The PDK used here is IHP SG13G2 with a modified .lib file: the timing, capacitance and power values were changed, while the .lef, .gds and wire RC files are unchanged. All results below are for the modified .lib, and differ from what the original PDK gives.

## src/rtl/bcd_seg_scan_if.sv

```systemverilog
// Bus between the BCD adder side and the 2-digit scanned display driver.
// Ports: load/digit_1/digit_0 toward the driver; seg/dig_sel/load_ack/err back.
interface bcd_seg_scan_if;
  logic       load;
  logic [3:0] digit_1;
  logic [3:0] digit_0;
  logic [6:0] seg;
  logic [1:0] dig_sel;
  logic       load_ack;
  logic       err;

  modport master (
    output load, digit_1, digit_0,
    input  seg, dig_sel, load_ack, err
  );

  modport slave (
    input  load, digit_1, digit_0,
    output seg, dig_sel, load_ack, err
  );
endinterface

```

## src/rtl/bcd_seg_scan.sv

```systemverilog
// Captures a BCD digit pair and scans it onto a 2-digit common-anode display.
// Ports: clk, rst_n (async active-low), bus (slave: load/digits in, seg/dig_sel/ack/err out).
module bcd_seg_scan #(
  parameter int SCAN_DIV        = 50000,
  parameter int BLANK_CYC       = 16,
  parameter int LEAD_ZERO_BLANK = 1
) (
  input  logic            clk,
  input  logic            rst_n,
  bcd_seg_scan_if.slave   bus
);

  localparam int MAXC = (SCAN_DIV > BLANK_CYC) ? SCAN_DIV : BLANK_CYC;
  localparam int CW   = $clog2(MAXC + 1);

  localparam logic [CW-1:0] D_LOAD = CW'(SCAN_DIV - 1);
  localparam logic [CW-1:0] G_LOAD =
    CW'((BLANK_CYC > 0) ? BLANK_CYC - 1 : 0);

  localparam logic [1:0] S_D0 = 2'd0;
  localparam logic [1:0] S_G0 = 2'd1;
  localparam logic [1:0] S_D1 = 2'd2;
  localparam logic [1:0] S_G1 = 2'd3;

  logic [1:0]    st, st_nx;
  logic [CW-1:0] cnt, cnt_nx;
  logic [3:0]    sh1, sh0;
  logic [6:0]    seg_q, seg_nx;
  logic [1:0]    sel_q, sel_nx;
  logic          ack_q, err_q;
  logic          tens_dark;

  function automatic logic [6:0] dec(input logic [3:0] d);
    logic [6:0] s;
    case (d)
      4'd0:    s = 7'h40;
      4'd1:    s = 7'h79;
      4'd2:    s = 7'h24;
      4'd3:    s = 7'h30;
      4'd4:    s = 7'h19;
      4'd5:    s = 7'h12;
      4'd6:    s = 7'h02;
      4'd7:    s = 7'h78;
      4'd8:    s = 7'h00;
      4'd9:    s = 7'h10;
      default: s = 7'h06;
    endcase
    return s;
  endfunction

  // Slot sequencer: counter reloads on every state entry.
  always_comb begin
    st_nx  = st;
    cnt_nx = cnt - CW'(1);
    if (cnt == '0) begin
      case (st)
        S_D0: begin
          if (BLANK_CYC == 0) begin
            st_nx  = S_D1;
            cnt_nx = D_LOAD;
          end else begin
            st_nx  = S_G0;
            cnt_nx = G_LOAD;
          end
        end
        S_G0: begin
          st_nx  = S_D1;
          cnt_nx = D_LOAD;
        end
        S_D1: begin
          if (BLANK_CYC == 0) begin
            st_nx  = S_D0;
            cnt_nx = D_LOAD;
          end else begin
            st_nx  = S_G1;
            cnt_nx = G_LOAD;
          end
        end
        default: begin
          st_nx  = S_D0;
          cnt_nx = D_LOAD;
        end
      endcase
    end
  end

  // An invalid tens digit must stay visible, so only a true 0 darkens.
  assign tens_dark = (LEAD_ZERO_BLANK != 0) && (sh1 == 4'd0);

  always_comb begin
    sel_nx = 2'b11;
    seg_nx = 7'h7F;
    unique case (1'b1)
      (st == S_D0): begin
        sel_nx = 2'b10;
        seg_nx = dec(sh0);
      end
      (st == S_D1) && !tens_dark: begin
        sel_nx = 2'b01;
        seg_nx = dec(sh1);
      end
      default: begin
        sel_nx = 2'b11;
        seg_nx = 7'h7F;
      end
    endcase
  end

  always_ff @(posedge clk or negedge rst_n) begin
    if (!rst_n) begin
      st    <= S_D0;
      cnt   <= D_LOAD;
      sh1   <= 4'd0;
      sh0   <= 4'd0;
      seg_q <= 7'h7F;
      sel_q <= 2'b11;
      ack_q <= 1'b0;
      err_q <= 1'b0;
    end else begin
      st    <= st_nx;
      cnt   <= cnt_nx;
      seg_q <= seg_nx;
      sel_q <= sel_nx;
      ack_q <= bus.load;
      if (bus.load) begin
        sh1   <= bus.digit_1;
        sh0   <= bus.digit_0;
        err_q <= (bus.digit_1 > 4'd9) || (bus.digit_0 > 4'd9);
      end
    end
  end

  assign bus.seg      = seg_q;
  assign bus.dig_sel  = sel_q;
  assign bus.load_ack = ack_q;
  assign bus.err      = err_q;

endmodule
```

## src/flat_wrapper.sv

```systemverilog
// flat-port wrapper written by rule: the top's interface ports become plain ports
module bcd_seg_scan_flat 
#(
  parameter int SCAN_DIV        = 50000,
  parameter int BLANK_CYC       = 16,
  parameter int LEAD_ZERO_BLANK = 1
)
  (clk, rst_n, bus_load, bus_digit_1, bus_digit_0, bus_seg, bus_dig_sel, bus_load_ack, bus_err);
  bcd_seg_scan_if bus_i ();
  input  logic clk;
  input  logic rst_n;
  input wire logic [$bits(bus_i.load)-1:0] bus_load;
  input wire logic [$bits(bus_i.digit_1)-1:0] bus_digit_1;
  input wire logic [$bits(bus_i.digit_0)-1:0] bus_digit_0;
  output wire logic [$bits(bus_i.seg)-1:0] bus_seg;
  output wire logic [$bits(bus_i.dig_sel)-1:0] bus_dig_sel;
  output wire logic [$bits(bus_i.load_ack)-1:0] bus_load_ack;
  output wire logic [$bits(bus_i.err)-1:0] bus_err;
  assign bus_i.load = bus_load;
  assign bus_i.digit_1 = bus_digit_1;
  assign bus_i.digit_0 = bus_digit_0;
  assign bus_seg = bus_i.seg;
  assign bus_dig_sel = bus_i.dig_sel;
  assign bus_load_ack = bus_i.load_ack;
  assign bus_err = bus_i.err;
  bcd_seg_scan #(.SCAN_DIV(SCAN_DIV), .BLANK_CYC(BLANK_CYC), .LEAD_ZERO_BLANK(LEAD_ZERO_BLANK)) u_core (.clk(clk), .rst_n(rst_n), .bus(bus_i));
endmodule
```

## config.mk

```make
export PLATFORM = ihp-sg13g2
export DESIGN_NAME = bcd_seg_scan_flat
export DESIGN_NICKNAME = d
export VERILOG_FILES = /design/src/rtl/bcd_seg_scan_if.sv /design/src/rtl/bcd_seg_scan.sv /design/src/flat_wrapper.sv
export SDC_FILE = /design/constraint.sdc
export NUM_CORES = 1
export LEC_CHECK = 0
export BUFFER_PORTS_ARGS = -buffer_cell sg13g2_buf_2
export CELL_PAD_IN_SITES_DETAIL_PLACEMENT = 1
export CELL_PAD_IN_SITES_GLOBAL_PLACEMENT = 1
export CORE_MARGIN = 18
export CORE_UTILIZATION = 43
export CTS_BUF_LIST = sg13g2_buf_2
export CTS_CLUSTER_SIZE = 8
export DETAILED_ROUTE_END_ITERATION = 16
export HOLD_SLACK_MARGIN = 0.1
export LIB_FILES = /design/modified/sg13g2_stdcell_typ_1p20V_25C.lib
export PLACE_DENSITY = 0.82
export SLEW_MARGIN = 20
export SYNTH_ARGS = -nofsm -noshare
export SYNTH_HDL_FRONTEND = slang
export SYNTH_SLANG_ARGS = --single-unit
```

## constraint.sdc

```tcl
create_clock -name clk -period 0.8 [get_ports clk]
set_input_delay 0.04 -clock clk [delete_from_list [all_inputs] [get_ports clk]]
set_output_delay 0.04 -clock clk [all_outputs]
set_load 0.02 [all_outputs]
```

## ihp-sg13g2_excerpts/config.mk

```make
# From ihp-sg13g2/config.mk (excerpt)
# A value set with ?= is a default, which the design's own settings replace.
export DONT_USE_CELLS += \
sg13g2_lgcp_1 \
sg13g2_sighold \
sg13g2_slgcp_1 \
sg13g2_dfrbp_2
export IO_PLACER_V ?= Metal2
export IO_PLACER_H ?= Metal3
export MIN_ROUTING_LAYER    ?= Metal2
export MAX_ROUTING_LAYER    ?= Metal5
```

## ihp-sg13g2_excerpts/tech.lef

```lef
# From ihp-sg13g2/lef/sg13g2_tech.lef (excerpt)
LAYER Metal1
  TYPE ROUTING ;
  DIRECTION HORIZONTAL ;
  PITCH 0.42 ;
  WIDTH 0.16 ;
END Metal1
LAYER Metal2
  TYPE ROUTING ;
  DIRECTION VERTICAL ;
  PITCH 0.48 ;
  WIDTH 0.20 ;
END Metal2
LAYER Metal3
  TYPE ROUTING ;
  DIRECTION HORIZONTAL ;
  PITCH 0.42 ;
  WIDTH 0.20 ;
END Metal3
LAYER Metal4
  TYPE ROUTING ;
  DIRECTION VERTICAL ;
  PITCH 0.48 ;
  WIDTH 0.20 ;
END Metal4
LAYER Metal5
  TYPE ROUTING ;
  DIRECTION HORIZONTAL ;
  PITCH 0.42 ;
  WIDTH 0.20 ;
END Metal5
# From ihp-sg13g2/lef/sg13g2_stdcell.lef (excerpt)
SITE CoreSite
  CLASS CORE ;
  SIZE 0.48 BY 3.78 ;
END CoreSite
```

## ihp-sg13g2_excerpts/setRC.tcl

```tcl
# From ihp-sg13g2/setRC.tcl (excerpt)
# kohm/um and pF/um, for estimates until the routed wires are extracted.
set_layer_rc -layer Metal2 -resistance 2.53519E-03 -capacitance 1.69121E-04
set_layer_rc -layer Metal3 -resistance 1.54329E-03 -capacitance 1.82832E-04
set_layer_rc -layer Metal4 -resistance 6.31424E-04 -capacitance 1.66454E-04
set_layer_rc -layer Metal5 -resistance 6.84051E-04 -capacitance 8.57431E-05
set_wire_rc -signal -resistance 2.07259E-03 -capacitance 1.73072E-04
set_wire_rc -clock -resistance 2.48603E-03 -capacitance 1.44812E-04
```

## ihp-sg13g2_excerpts/modified/cells.lib

```liberty
/* modified .lib: these are not the original PDK's values */
/* Excerpt of the modified library that the flow read. Cells: for some kinds of gate, the type with
   the most total area after synthesis of the first run. It also covers part of the worst setup path
   after synthesis of the first run. Some of that path's arcs have their delay table, with only the
   index points near the path's slews and loads. Of an arc's conditions, only those that set its
   delay on the path are kept. The other tables are samples, cut to their first index points. Other
   cells, attributes and tables are omitted. */
/* /design/modified/sg13g2_stdcell_typ_1p20V_25C.lib (modified) */
library (sg13g2_stdcell_typ_1p20V_25C) {
  delay_model : table_lookup;
  capacitive_load_unit (1,pf);
  leakage_power_unit : "1pW";
  time_unit : "1ns";
  voltage_unit : "1V";
  input_threshold_pct_fall : 50;
  input_threshold_pct_rise : 50;
  nom_voltage : 1.2;
  output_threshold_pct_fall : 50;
  output_threshold_pct_rise : 50;
  slew_lower_threshold_pct_fall : 20;
  slew_lower_threshold_pct_rise : 20;
  slew_upper_threshold_pct_fall : 80;
  slew_upper_threshold_pct_rise : 80;
  power_lut_template (POWER_7x7ds1) {
    variable_1 : input_transition_time;
    variable_2 : total_output_net_capacitance;
  }
  lu_table_template (TIMING_DELAY_7x7ds1) {
    variable_1 : input_net_transition;
    variable_2 : total_output_net_capacitance;
  }
  power_lut_template (passive_POWER_7x1ds1) {
    variable_1 : input_transition_time;
  }
  cell (sg13g2_a21oi_1) {
    area : 9.072;
    cell_leakage_power : 164.847;
    pin (Y) {
      direction : "output";
      function : "!((A1*A2)+B1)";
      max_capacitance : 0.3;
      timing () {
        related_pin : "A1";
        timing_sense : negative_unate;
        timing_type : combinational;
        cell_rise (TIMING_DELAY_7x7ds1) {
          index_1 ("0.0186, 0.0966, 0.174");
          index_2 ("0.001, 0.0234, 0.039");
          values ( \
            "0.0258006, 0.0982867, 0.147805", \
            "0.0399563, 0.116139, 0.16589", \
            "0.0477051, 0.131149, 0.181533" \
          );
        }
      }
    }
    pin (A1) {
      direction : "input";
      capacitance : 0.00232072;
    }
    pin (A2) {
      direction : "input";
      capacitance : 0.00234811;
    }
    pin (B1) {
      direction : "input";
      capacitance : 0.00221628;
    }
  }
  cell (sg13g2_and2_1) {
    area : 9.072;
    cell_leakage_power : 224.304;
    pin (X) {
      direction : "output";
      function : "(A*B)";
      max_capacitance : 0.3;
      timing () {
        related_pin : "A";
        timing_sense : positive_unate;
        timing_type : combinational;
        cell_rise (TIMING_DELAY_7x7ds1) {
          index_1 ("0.0966, 0.174");
          index_2 ("0.001, 0.0234");
          values ( \
            "0.0955326, 0.163198", \
            "0.116023, 0.184489" \
          );
        }
      }
    }
    pin (A) {
      direction : "input";
      capacitance : 0.00200862;
    }
    pin (B) {
      direction : "input";
      capacitance : 0.00200353;
    }
  }
  cell (sg13g2_buf_1) {
    area : 7.2576;
    cell_leakage_power : 212.912;
    pin (X) {
      direction : "output";
      function : "A";
      max_capacitance : 0.3;
    }
    pin (A) {
      direction : "input";
      capacitance : 0.00185598;
    }
  }
  cell (sg13g2_buf_4) {
    area : 14.5152;
    pin (X) {
      direction : "output";
      function : "A";
      max_capacitance : 1.2;
      timing () {
        related_pin : "A";
        timing_sense : positive_unate;
        timing_type : combinational;
        cell_fall (TIMING_DELAY_7x7ds1) {
          index_1 ("0.0186, 0.0966");
          index_2 ("0.001, 0.0936");
          values ( \
            "0.0380912, 0.0772541", \
            "0.0609055, 0.100684" \
          );
        }
      }
    }
    pin (A) {
      direction : "input";
      capacitance : 0.00303576;
    }
  }
  cell (sg13g2_dfrbpq_1) {
    area : 48.9888;
    cell_leakage_power : 811.72;
    pin (Q) {
      direction : "output";
      function : "IQ";
      max_capacitance : 0.3;
      timing () {
        related_pin : "CLK";
        timing_sense : non_unate;
        timing_type : rising_edge;
        cell_rise (TIMING_DELAY_7x7ds1) {
          index_1 ("0.0186, 0.0966, 0.174");
          index_2 ("0.001, 0.0234");
          values ( \
            "0.0859716, 0.121856", \
            "0.106636, 0.142836", \
            "0.120754, 0.156888" \
          );
        }
      }
    }
    pin (CLK) {
      direction : "input";
      capacitance : 0.00224344;
      internal_power () {
        rise_power (passive_POWER_7x1ds1) {
          index_1 ("0.0186, 0.0966");
          values ( \
            "0.0214308, 0.0206814" \
          );
        }
      }
    }
    pin (D) {
      direction : "input";
      capacitance : 0.00114989;
    }
    pin (RESET_B) {
      direction : "input";
      capacitance : 0.00412019;
    }
    ff (IQ,IQN) {
      clear : "RESET_B'";
      clocked_on : "CLK";
      next_state : "D";
    }
  }
  cell (sg13g2_inv_1) {
    area : 5.4432;
    cell_leakage_power : 98.285;
    pin (Y) {
      direction : "output";
      function : "!(A)";
      max_capacitance : 0.3;
      timing () {
        related_pin : "A";
        timing_sense : negative_unate;
        timing_type : combinational;
        cell_rise (TIMING_DELAY_7x7ds1) {
          index_1 ("0.0186, 0.0966");
          index_2 ("0.001, 0.0234, 0.039");
          values ( \
            "0.0160405, 0.0662196, 0.0999469", \
            "0.0310701, 0.0993556, 0.134427" \
          );
        }
      }
    }
    pin (A) {
      direction : "input";
      capacitance : 0.00252336;
    }
  }
  cell (sg13g2_mux2_1) {
    area : 18.144;
    cell_leakage_power : 492.678;
    pin (X) {
      direction : "output";
      function : "(!S*A0)+(S*A1)";
      max_capacitance : 0.3;
      timing () {
        related_pin : "S";
        timing_sense : negative_unate;
        timing_type : combinational;
        when : "(A0 * !A1)";
        cell_fall (TIMING_DELAY_7x7ds1) {
          index_1 ("0.0186, 0.0966");
          index_2 ("0.001, 0.0234");
          values ( \
            "0.127518, 0.188309", \
            "0.158233, 0.218957" \
          );
        }
      }
      internal_power () {
        related_pin : "S";
        rise_power (POWER_7x7ds1) {
          index_1 ("0.0186, 0.0966");
          index_2 ("0.001, 0.0234, 0.039");
          values ( \
            "0.0167013, 0.0174016, 0.0174522", \
            "0.0165332, 0.017198, 0.0173054" \
          );
        }
      }
    }
    pin (A0) {
      direction : "input";
      capacitance : 0.00219663;
    }
    pin (A1) {
      direction : "input";
      capacitance : 0.00227884;
    }
    pin (S) {
      direction : "input";
      capacitance : 0.00398974;
    }
  }
  cell (sg13g2_nand2b_1) {
    area : 9.072;
    cell_leakage_power : 275.243;
    pin (Y) {
      direction : "output";
      function : "!(!A_N*B)";
      max_capacitance : 0.3;
    }
    pin (A_N) {
      direction : "input";
      capacitance : 0.0019507;
    }
    pin (B) {
      direction : "input";
      capacitance : 0.00263207;
    }
  }
  cell (sg13g2_nand4_1) {
    area : 10.8864;
    pin (Y) {
      direction : "output";
      function : "!(A*B*C*D)";
      max_capacitance : 0.3;
      timing () {
        related_pin : "D";
        timing_sense : negative_unate;
        timing_type : combinational;
        cell_fall (TIMING_DELAY_7x7ds1) {
          index_1 ("0.0186, 0.0966");
          index_2 ("0.001, 0.0234");
          values ( \
            "0.0506033, 0.159143", \
            "0.0663643, 0.176891" \
          );
        }
      }
    }
    pin (A) {
      direction : "input";
      capacitance : 0.0024978;
    }
    pin (B) {
      direction : "input";
      capacitance : 0.002619;
    }
    pin (C) {
      direction : "input";
      capacitance : 0.00263529;
    }
    pin (D) {
      direction : "input";
      capacitance : 0.00260943;
    }
  }
  cell (sg13g2_nor2_1) {
    area : 7.2576;
    cell_leakage_power : 98.679;
    pin (Y) {
      direction : "output";
      function : "!(A+B)";
      max_capacitance : 0.3;
    }
    pin (A) {
      direction : "input";
      capacitance : 0.00294946;
    }
    pin (B) {
      direction : "input";
      capacitance : 0.00283149;
    }
  }
  cell (sg13g2_nor3_2) {
    area : 16.3296;
    pin (Y) {
      direction : "output";
      function : "!(A+B+C)";
      max_capacitance : 0.6;
      timing () {
        related_pin : "A";
        timing_sense : negative_unate;
        timing_type : combinational;
        cell_rise (TIMING_DELAY_7x7ds1) {
          index_1 ("0.0186, 0.0966");
          index_2 ("0.001, 0.0468");
          values ( \
            "0.0488743, 0.192159", \
            "0.0664233, 0.21131" \
          );
        }
      }
    }
    pin (A) {
      direction : "input";
      capacitance : 0.0055869;
    }
    pin (B) {
      direction : "input";
      capacitance : 0.00557925;
    }
    pin (C) {
      direction : "input";
      capacitance : 0.00540469;
    }
  }
  cell (sg13g2_o21ai_1) {
    area : 9.072;
    cell_leakage_power : 163.366;
    pin (Y) {
      direction : "output";
      function : "!((A1+A2)*B1)";
      max_capacitance : 0.3;
      timing () {
        related_pin : "A1";
        timing_sense : negative_unate;
        timing_type : combinational;
        cell_rise (TIMING_DELAY_7x7ds1) {
          index_1 ("0.0186, 0.0966");
          index_2 ("0.001, 0.0234, 0.039");
          values ( \
            "0.0641678, 0.214682, 0.317745", \
            "0.0915344, 0.245791, 0.349125" \
          );
        }
      }
      internal_power () {
        related_pin : "B1";
        rise_power (POWER_7x7ds1) {
          index_1 ("0.0186, 0.0966");
          index_2 ("0.001, 0.0234");
          values ( \
            "0.00248564, 0.00323941", \
            "0.00226054, 0.00289299" \
          );
        }
      }
    }
    pin (A1) {
      direction : "input";
      capacitance : 0.00330412;
    }
    pin (A2) {
      direction : "input";
      capacitance : 0.00327379;
    }
    pin (B1) {
      direction : "input";
      capacitance : 0.00314544;
    }
  }
  cell (sg13g2_or2_1) {
    area : 9.072;
    cell_leakage_power : 213.705;
    pin (X) {
      direction : "output";
      function : "(A+B)";
      max_capacitance : 0.3;
      timing () {
        related_pin : "A";
        timing_sense : positive_unate;
        timing_type : combinational;
        cell_rise (TIMING_DELAY_7x7ds1) {
          index_1 ("0.0186, 0.0966, 0.174");
          index_2 ("0.001, 0.0234");
          values ( \
            "0.0315654, 0.068511", \
            "0.052377, 0.0896157", \
            "0.0657983, 0.103524" \
          );
        }
      }
    }
    pin (A) {
      direction : "input";
      capacitance : 0.00214781;
    }
    pin (B) {
      direction : "input";
      capacitance : 0.00199849;
    }
  }
  cell (sg13g2_xnor2_1) {
    area : 14.5152;
    cell_leakage_power : 214.244;
    pin (Y) {
      direction : "output";
      function : "!(A^B)";
      max_capacitance : 0.3;
      timing () {
        related_pin : "A";
        timing_sense : non_unate;
        timing_type : combinational;
        cell_rise (TIMING_DELAY_7x7ds1) {
          index_1 ("0.0186, 0.0966, 0.174");
          index_2 ("0.001, 0.0234, 0.039");
          values ( \
            "0.0473246, 0.162181, 0.240422", \
            "0.0712859, 0.190167, 0.268725", \
            "0.0861711, 0.214339, 0.293575" \
          );
        }
      }
    }
    pin (A) {
      direction : "input";
      capacitance : 0.00663371;
    }
    pin (B) {
      direction : "input";
      capacitance : 0.00600421;
    }
  }
}
```

Results with the modified .lib:
* Cells and area after synthesis of the first run, for the excerpt's cell types
** Instances and area
- dfrbpq_1 :: count 37, area 1812.6 um^2
- mux2_1 :: count 11, area 199.6 um^2
- o21ai_1 :: count 16, area 145.2 um^2
- xnor2_1 :: count 8, area 116.1 um^2
- inv_1 :: count 19, area 103.4 um^2
- nor2_1 :: count 13, area 94.3 um^2
- a21oi_1 :: count 9, area 81.6 um^2
- nand2b_1 :: count 9, area 81.6 um^2
- buf_1 :: count 9, area 65.3 um^2
- or2_1 :: count 4, area 36.3 um^2
- nand4_1 :: count 3, area 32.7 um^2
- nor3_2 :: count 1, area 16.3 um^2
- buf_4 :: count 1, area 14.5 um^2
- and2_1 :: count 1, area 9.1 um^2
- other types (12) :: count 46, area 475.3 um^2
- total :: count 187, area 3284.0 um^2

* Slew, load and delay along the worst setup path after synthesis of the first run
Ideal clock, no wire load.
** Launch
- Path kind :: reg-to-reg
- Launch clock arrival :: 0.0000 ns
** Arcs
- dfrbpq_1 :: arc CLK to Q, edges rise to rise, input slew 0.0000 ns, fanout 4, load 0.0143 pF, arc delay 0.1022 ns, arrival at the output 0.1022 ns
- nand4_1 :: arc D to Y, edges rise to fall, input slew 0.0374 ns, fanout 1, load 0.0029 pF, arc delay 0.0637 ns, arrival at the output 0.1659 ns
- buf_4 :: arc A to X, edges fall to fall, input slew 0.0453 ns, fanout 8, load 0.0294 pF, arc delay 0.0580 ns, arrival at the output 0.2239 ns
- nor3_2 :: arc A to Y, edges fall to rise, input slew 0.0231 ns, fanout 7, load 0.0177 pF, arc delay 0.1021 ns, arrival at the output 0.3260 ns
- and2_1 :: arc A to X, edges rise to rise, input slew 0.1052 ns, fanout 1, load 0.0071 pF, arc delay 0.1164 ns, arrival at the output 0.4424 ns
- buf_8 :: arc A to X, edges rise to rise, input slew 0.0435 ns, fanout 7, load 0.0234 pF, arc delay 0.0468 ns, arrival at the output 0.4892 ns
- mux2_1 :: arc S to X, edges rise to fall, input slew 0.0160 ns, fanout 1, load 0.0012 pF, arc delay 0.1269 ns, arrival at the output 0.6161 ns
** End of the path
- Arrival time :: 0.6161 ns
- Required time :: 0.7337 ns
- Setup slack :: 0.1176 ns

Results with the modified .lib:
==> summary.md, run 1 <==
| Metric | Value |
|---|---|
| Post-DP HPWL | `3.843 mm` |
| Number of global-route vias before repair | `1452` |
| Initial DRC Count | `78` |
| First-pass GRT wire length | `roughly 8.8 mm` |
| Number of routed nets with antenna violations | `0` |
| Max-Cap Viols | `0` |
| Crit path arrival time | `770 ps` |
| Leak | `about 280 nW` |
| Setup TNS | `0 ps` |
| Peak fanout along the critical path | `7` |
| I/O Pins | `22` |
| Setup violators final | `0` |
| R2R Path End | `u_core.cnt[12]$_DFF_PN0_` |
| Pwr dens | `1611 nW/um^2` |
| Ys Warns | `1` |
| Slowest-stage cell, CP | `nor4_1` |
| Reg2reg start | `u_core.cnt[1]$_DFF_PN1_` |
| Min-delay src | `u_core.cnt[9]$_DFF_PN1_` |
| Critical-path cell list | `nand4_1 -> buf_1 -> nor4_1 -> nand2b_1 -> mux2_1` |
| Status | `finished, final reports clean` |
| Die Area | `15230 sq um` |
| Clock Pin Slew Worst Setup and Hold Paths | `around 30 ps` |
| Root buffer cell | `buf_2` |
| Post-Syn Area per Cell | `about 18 sq um` |
| Remaining DRCs | `0` |
| Post-synthesis sequential area ratio | `55.19%` |
| Fillers | `about 480` |
| Area growth, synth to finish | `13.70%` |
| Maximum vdd drop | `between 10 and 15 mV` |
| Port Buffers | `21` |
| Maximum clock path buffer count | `2` |
| Initial Util | `45.45%` |
| Routed WL | `5.368 mm` |
| Worst Reg2Reg Path Length in Cells | `5` |
| Final period util | `roughly 88%` |
| Leading cell type in the layout, fill and taps excluded | `dfrbpq_1` |
| Cells after Synth | `about 190` |
| CTS tree | `built` |
| CP max stage delay | `roughly 150 ps` |
| Crit path required time | `870 ps` |
| Place WS | `about 110 ps` |
| Tmin final | `700.5 ps` |
| Unique masters post-synth | `26` |
| Hold Path Depth | `1` |
| Core Area | `7225 sq um` |
| Hold endpoint | `u_core.cnt[9]$_DFF_PN1_` |
| Post_cts resized | `0` |
| Hold WC Path Type | `reg -> reg` |
| CTS Buf Count | `9` |
| Commonest non-fill, non-tap cells in the layout | `dfrbpq_1 (37), buf_2 (30), inv_1 (22)` |
| Gr usage total | `5.231%` |
| Pins Over Slew Limit | `0` |
| Initial antenna violation count | `0` |
| Final Skew | `about 4.3 ps` |
| Post-route setup slack | `99.47 ps` |
| Share of cells above drive strength 1 | `13.30%` |
| Chip height | `~120 um` |
| R2r setup slk | `100 ps` |
| Clk sink count | `37` |
| Drt via density | `5.815` |
| Avg WL per Cell | `between 20 and 25 um` |
| # Taps | `0` |
| Via count | `1355` |
| Clock latency on the worst-skew pair | `around 130 ps` |
| Row cnt | `22` |
| Mapped Nets | `just under 200` |
| Max_slew headroom | `about 94%` |
| Cells after DPL | `211` |
| Die X | `about 120 um` |
| Max Fclk | `around 1.4 GHz` |
| Htree depth | `3` |
| RSZ-0062 raised after global routing | `no` |
| GP Congestion | `0.5054` |
| Largest net degree at the start of global routing | `9` |
| CP Capture Type | `register` |
| #FFs+latches synth | `37` |
| First-pass DRT Iterations | `4` |
| Grt total ovfl | `0` |
| Post-Syn Area | `3284 sq um` |
| ANT cells | `0` |
| Setup repair bufs after CTS | `0` |
| Critical path launch point type | `register` |
| Cts hold-fix bufs | `10` |
| CP Class | `reg -> reg` |
| Count of non-filler cells in the finished layout | `233` |
| Slew @ Worst Pin | `154.8 ps` |
| Nets@finish | `243` |
| Final hold violations | `0` |
| Max-fanout violation count | `0` |
-- cells in the mapped netlist, drive strengths merged --
cell type  count  share of area [%]
nand2         11                2.4
buf           11                3.1
o21ai         16                4.4
dfrbpq        37                 55
a22oi          1               0.33
a21o           2               0.77
or3            1               0.39
or2            4                1.1
a221oi         4                1.8
nand4          3               0.99
inv           19                3.1
nor2          13                2.9
nand3b         3                1.2
and2           1               0.28
xnor2          8                3.5
nor4           4                1.3
nor3           7                2.2
nand2b         9                2.5
a21oi          9                2.5
mux2          11                6.1
xor2           2               0.88
nor2b          6                1.7
nand3          5                1.4
-- registers in the layout (all words and copies together), names as in the netlist --
name and flops:
u_core.bus.err 1, u_core.bus.dig_sel 2, u_core.bus.seg 7, u_core.cnt 16, u_core.bus.load_ack 1, u_core.sh0 4
u_core.sh1 4, u_core.st 2
-- how the worst max path moves through the flow --
stage,from,endpoint,slack (ps),cells after the start
after global placement,u_core.cnt[1]$_DFF_PN1_,u_core.cnt[14]$_DFF_PN1_,150,5
final,u_core.cnt[1]$_DFF_PN1_,u_core.cnt[12]$_DFF_PN0_,100,5
after floorplan,u_core.cnt[1]$_DFF_PN1_,u_core.cnt[6]$_DFF_PN1_,120,6
after CTS,u_core.cnt[1]$_DFF_PN1_,u_core.cnt[12]$_DFF_PN0_,110,5
after global routing,u_core.cnt[0]$_DFF_PN1_,u_core.cnt[10]$_DFF_PN0_,40,5
after detailed placement,u_core.cnt[1]$_DFF_PN1_,u_core.cnt[12]$_DFF_PN0_,110,5
-- worst max-delay path: cells and delay by family, from the launching register on --
kind | cells | cell delay [ps]
AND/OR/NAND/NOR | 3 | 310
buffers and inverters | 1 | 90
flip-flops | 1 | 120
multiplexers | 1 | 120
-- metrics by stage --
step                cell area [sq um]  hold slack, ps  total power, mW  util (%)
floorplan                        3284           57.73            5.244         -
global placement                 3473           104.4            5.365     48.07
detailed placement               3473           105.4            5.372     48.07
CTS                              3734           158.8            6.048     51.68
global route                     3734           167.4            6.164     51.68
finish                           3734           156.7            6.017     51.68
-- logic make-up after synthesis --
kind of cell              count (synthesis)  synth area share (%)
and+or+nand+nor                          67                 18.23
buffers and inverters                    30                 6.298
muxes                                    11                 6.077
xor gates and xnor gates                 10                 4.420
AOI/OAI and AO/OA                        32                 9.778
DFF                                      37                 55.19
-- per-layer routing --
layer	GRT usage [%]	share of wire (%)	wire (um)	up-vias
Metal5	0	0	0	-
Metal1	-	-	-	741
Metal4	0	2.4	130	0
Metal3	7.366	41	2195	18
Metal2	14.49	57	3042	596
-- layout make-up --
cell class | count | area (sq um) | share of cell area, %
clock buffer | 9 | 81.65 | 2.187
clock inverter | 3 | 16.33 | 0.4373
inverter | 19 | 103.4 | 2.770
multi-input combinational | 120 | 1265 | 33.87
sequential | 37 | 1813 | 48.54
timing repair buffer | 45 | 455.4 | 12.20
-- where the power goes --
group | internal (mW) | switching [mW]
sequential | 4.95 | 0.0375
clock | 0.304 | 0.345
combinational | 0.226 | 0.157
total | 5.48 | 0.539
Power figures use the tool's default switching activity.
==> run 2, diff against run 1 <==
- CORE_ASPECT_RATIO: not set -> 0.75
Results with the modified .lib:
==> run 2 against run 1 <==
  * Register-to-register slack better by 20 ps
  * Final area rose by 0.19%
  * Sequential power about the same
  * Core utilization increased by 0.24 points
==> summary.md, run 2 (synthesized netlist as in run 1, its figures left out) <==
| Metric | Value |
|---|---|
| Final hold violations | `0 (unchanged)` |
| Crit path arrival time | `760 ps (about the same)` |
| Drt via density | `5.944 (+2.2%)` |
| Routed WL | `5.625 mm (+4.8%)` |
| Peak fanout along the critical path | `7 (unchanged)` |
| Slowest-stage cell, CP | `nor4_1` |
| Core Area | `7205 sq um (-0.28%)` |
| Hold Path Depth | `1 (unchanged)` |
| Worst Reg2Reg Path Length in Cells | `5 (unchanged)` |
| First-pass GRT wire length | `9.288 mm (+5.8%)` |
| Avg WL per Cell | `24.04 um (+4.3%)` |
| Die X | `136.9 um (+11%)` |
| Cts hold-fix bufs | `10 (unchanged)` |
| Maximum vdd drop | `14.99 mV (+22%)` |
| Pwr dens | `1615 nW/um^2 (+0.24%)` |
| Row cnt | `19 (-14%)` |
| Top cell family by delay on the critical path | `simple AND/OR/NAND/NOR gates` |
| Metal4 Wirelength | `9 um (-93%)` |
| CTS Buf Count | `9 (unchanged)` |
| Via count | `1391 (+2.7%)` |
| Setup repair bufs after CTS | `0 (unchanged)` |
| Hold WC Path Type | `reg -> reg` |
| Routed length on Metal3 | `2.586 mm (+18%)` |
| Max-fanout violation count | `0 (unchanged)` |
| Critical-path cell list | `nand4_1 -> buf_1 -> nor4_1 -> nand2b_1 -> mux2_1` |
| Port Buffers | `21 (unchanged)` |
| Critical path launch point type | `register` |
| Setup TNS | `0 ps (unchanged)` |
| Clk sink count | `37 (unchanged)` |
| Crit path required time | `870 ps (about the same)` |
| Top reg by flops | `u_core.cnt` |
| Share of cells above drive strength 1 | `13.25% (-0.057 points)` |
| Max-Cap Viols | `0 (unchanged)` |
| Number of global-route vias before repair | `1525 (+5.0%)` |
| Post-route setup slack | `116.5 ps (+17.03 ps)` |
| Status | `finished, final reports clean` |
| First-pass DRT Iterations | `4 (unchanged)` |
| R2R Path End | `u_core.cnt[12]$_DFF_PN0_` |
| Leak | `280.1 nW (-0.60%)` |
| Root buffer cell | `buf_2` |
| Die Area | `15290 sq um (+0.43%)` |
| Max reg flops | `16 (unchanged)` |
| Max layer used | `Metal5` |
| Initial Util | `45.58% (+0.13 points)` |
| Pins Over Slew Limit | `0 (unchanged)` |
| Slew @ Worst Pin | `163.6 ps (+8.849 ps)` |
| I/O Pins | `22 (unchanged)` |
| Final period util | `85.44% (-2.1 points)` |
| Chip height | `111.7 um (-9.5%)` |
| Place WS | `110.3 ps (-2.164 ps)` |
| Final Skew | `6.821 ps (+2.483 ps)` |
| WP buf/inv | `1 (unchanged)` |
| Nets@finish | `244 (+0.41%)` |
| Initial antenna violation count | `0 (unchanged)` |
| Clock Pin Slew Worst Setup and Hold Paths | `30 ps (about the same)` |
| Maximum clock path buffer count | `2 (unchanged)` |
| Area growth, synth to finish | `13.92%` |
| Setup violators final | `0 (unchanged)` |
| Grt total ovfl | `0 (unchanged)` |
| Post_cts resized | `0 (unchanged)` |
| Initial DRC Count | `51 (-35%)` |
| Min-delay src | `u_core.st[0]$_DFFE_PN0P_` |
| Largest net degree at the start of global routing | `9 (unchanged)` |
| Htree depth | `3 (unchanged)` |
| Reg2reg start | `u_core.cnt[1]$_DFF_PN1_` |
| Max_slew headroom | `93.47% (-0.35 points)` |
| Post-DP HPWL | `4.068 mm (+5.9%)` |
| Tmin final | `683.5 ps (-17.03 ps)` |
| Post-Place Cell Area | `3480 sq um (+0.21%)` |
| CTS tree | `built` |
| RSZ-0062 raised after global routing | `no` |
| Design area | `3741 sq um (+0.19%)` |
| Wl on Metal2 | `3.022 mm (-0.66%)` |
| Clock latency on the worst-skew pair | `140 ps (about the same)` |
| CP max stage delay | `140 ps (about the same)` |
| Max Fclk | `1.463 GHz (+2.5%)` |
| CP Capture Type | `register` |
| Gr usage total | `5.538% (+0.31 points)` |
| Commonest non-fill, non-tap cells in the layout | `dfrbpq_1 (37), buf_2 (30), inv_1 (22)` |
| CP Class | `reg -> reg` |
| Remaining DRCs | `0 (unchanged)` |
| Number of routed nets with antenna violations | `0 (unchanged)` |
| GP Congestion | `0.4922 (-2.6%)` |
| R2r setup slk | `120 ps (+20 ps)` |
| # Taps | `0 (unchanged)` |
| Hold endpoint | `u_core.bus.seg[3]$_DFF_PN1_` |
| Leading cell type in the layout, fill and taps excluded | `dfrbpq_1` |
| ANT cells | `0 (unchanged)` |
==> run 2: changes by cell type in the layout (fill, tap and decap cells not counted) <==
cell / change
buf_1: +1
==> run 2: stage by stage <==
| step | total power [mW] | hold WS [ps] | util [%] | cells |
|---|---|---|---|---|
| 2_1_floorplan | 5.244 | 57.73 | - | 187 |
| 3_3_place_gp | 5.369 | 115.4 | 48.30 | 212 |
| 6_report | 6.043 | 155.1 | 51.93 | 234 |
| 5_1_grt | 6.182 | 164.6 | 51.93 | 234 |
| 4_1_cts | 6.055 | 152.9 | 51.93 | 234 |
| 3_5_place_dp | 5.377 | 116.5 | 48.30 | 212 |
==> run 2: cell type report <==
type / instances / area (sq um)
repair buffers: 46 / 462.7
flip-flops and latches: 37 / 1813
clock inverters: 3 / 16.33
multi-input cells: 120 / 1265
inverters: 19 / 103.4
clock buffers: 9 / 81.65
fillers: 476 / 3464
==> run 2: worst max path at each step <==
stage,start,depth (start not counted),end,slack (ps)
after floorplan,u_core.cnt[1]$_DFF_PN1_,6,u_core.cnt[6]$_DFF_PN1_,120
after global placement,u_core.cnt[1]$_DFF_PN1_,5,u_core.cnt[12]$_DFF_PN0_,140
after detailed placement,u_core.cnt[1]$_DFF_PN1_,5,u_core.cnt[12]$_DFF_PN0_,110
after CTS,u_core.cnt[1]$_DFF_PN1_,5,u_core.cnt[12]$_DFF_PN0_,110
after global routing,u_core.cnt[1]$_DFF_PN1_,5,u_core.cnt[12]$_DFF_PN0_,50
final,u_core.cnt[1]$_DFF_PN1_,5,u_core.cnt[12]$_DFF_PN0_,120
==> run 2: power breakdown <==
part / switching (mW) / total [mW] / internal [mW]
Combinational: 0.164 / 0.390 / 0.226
Clock: 0.362 / 0.667 / 0.305
Sequential: 0.0413 / 4.99 / 4.95
==> run 2: per-layer routing <==
metal / vias up / GRT usage, %
Metal2: 637 / 14.21
Metal1: 746 / -
Metal5: - / 0
Metal4: 2 / 0
Metal3: 6 / 8.729
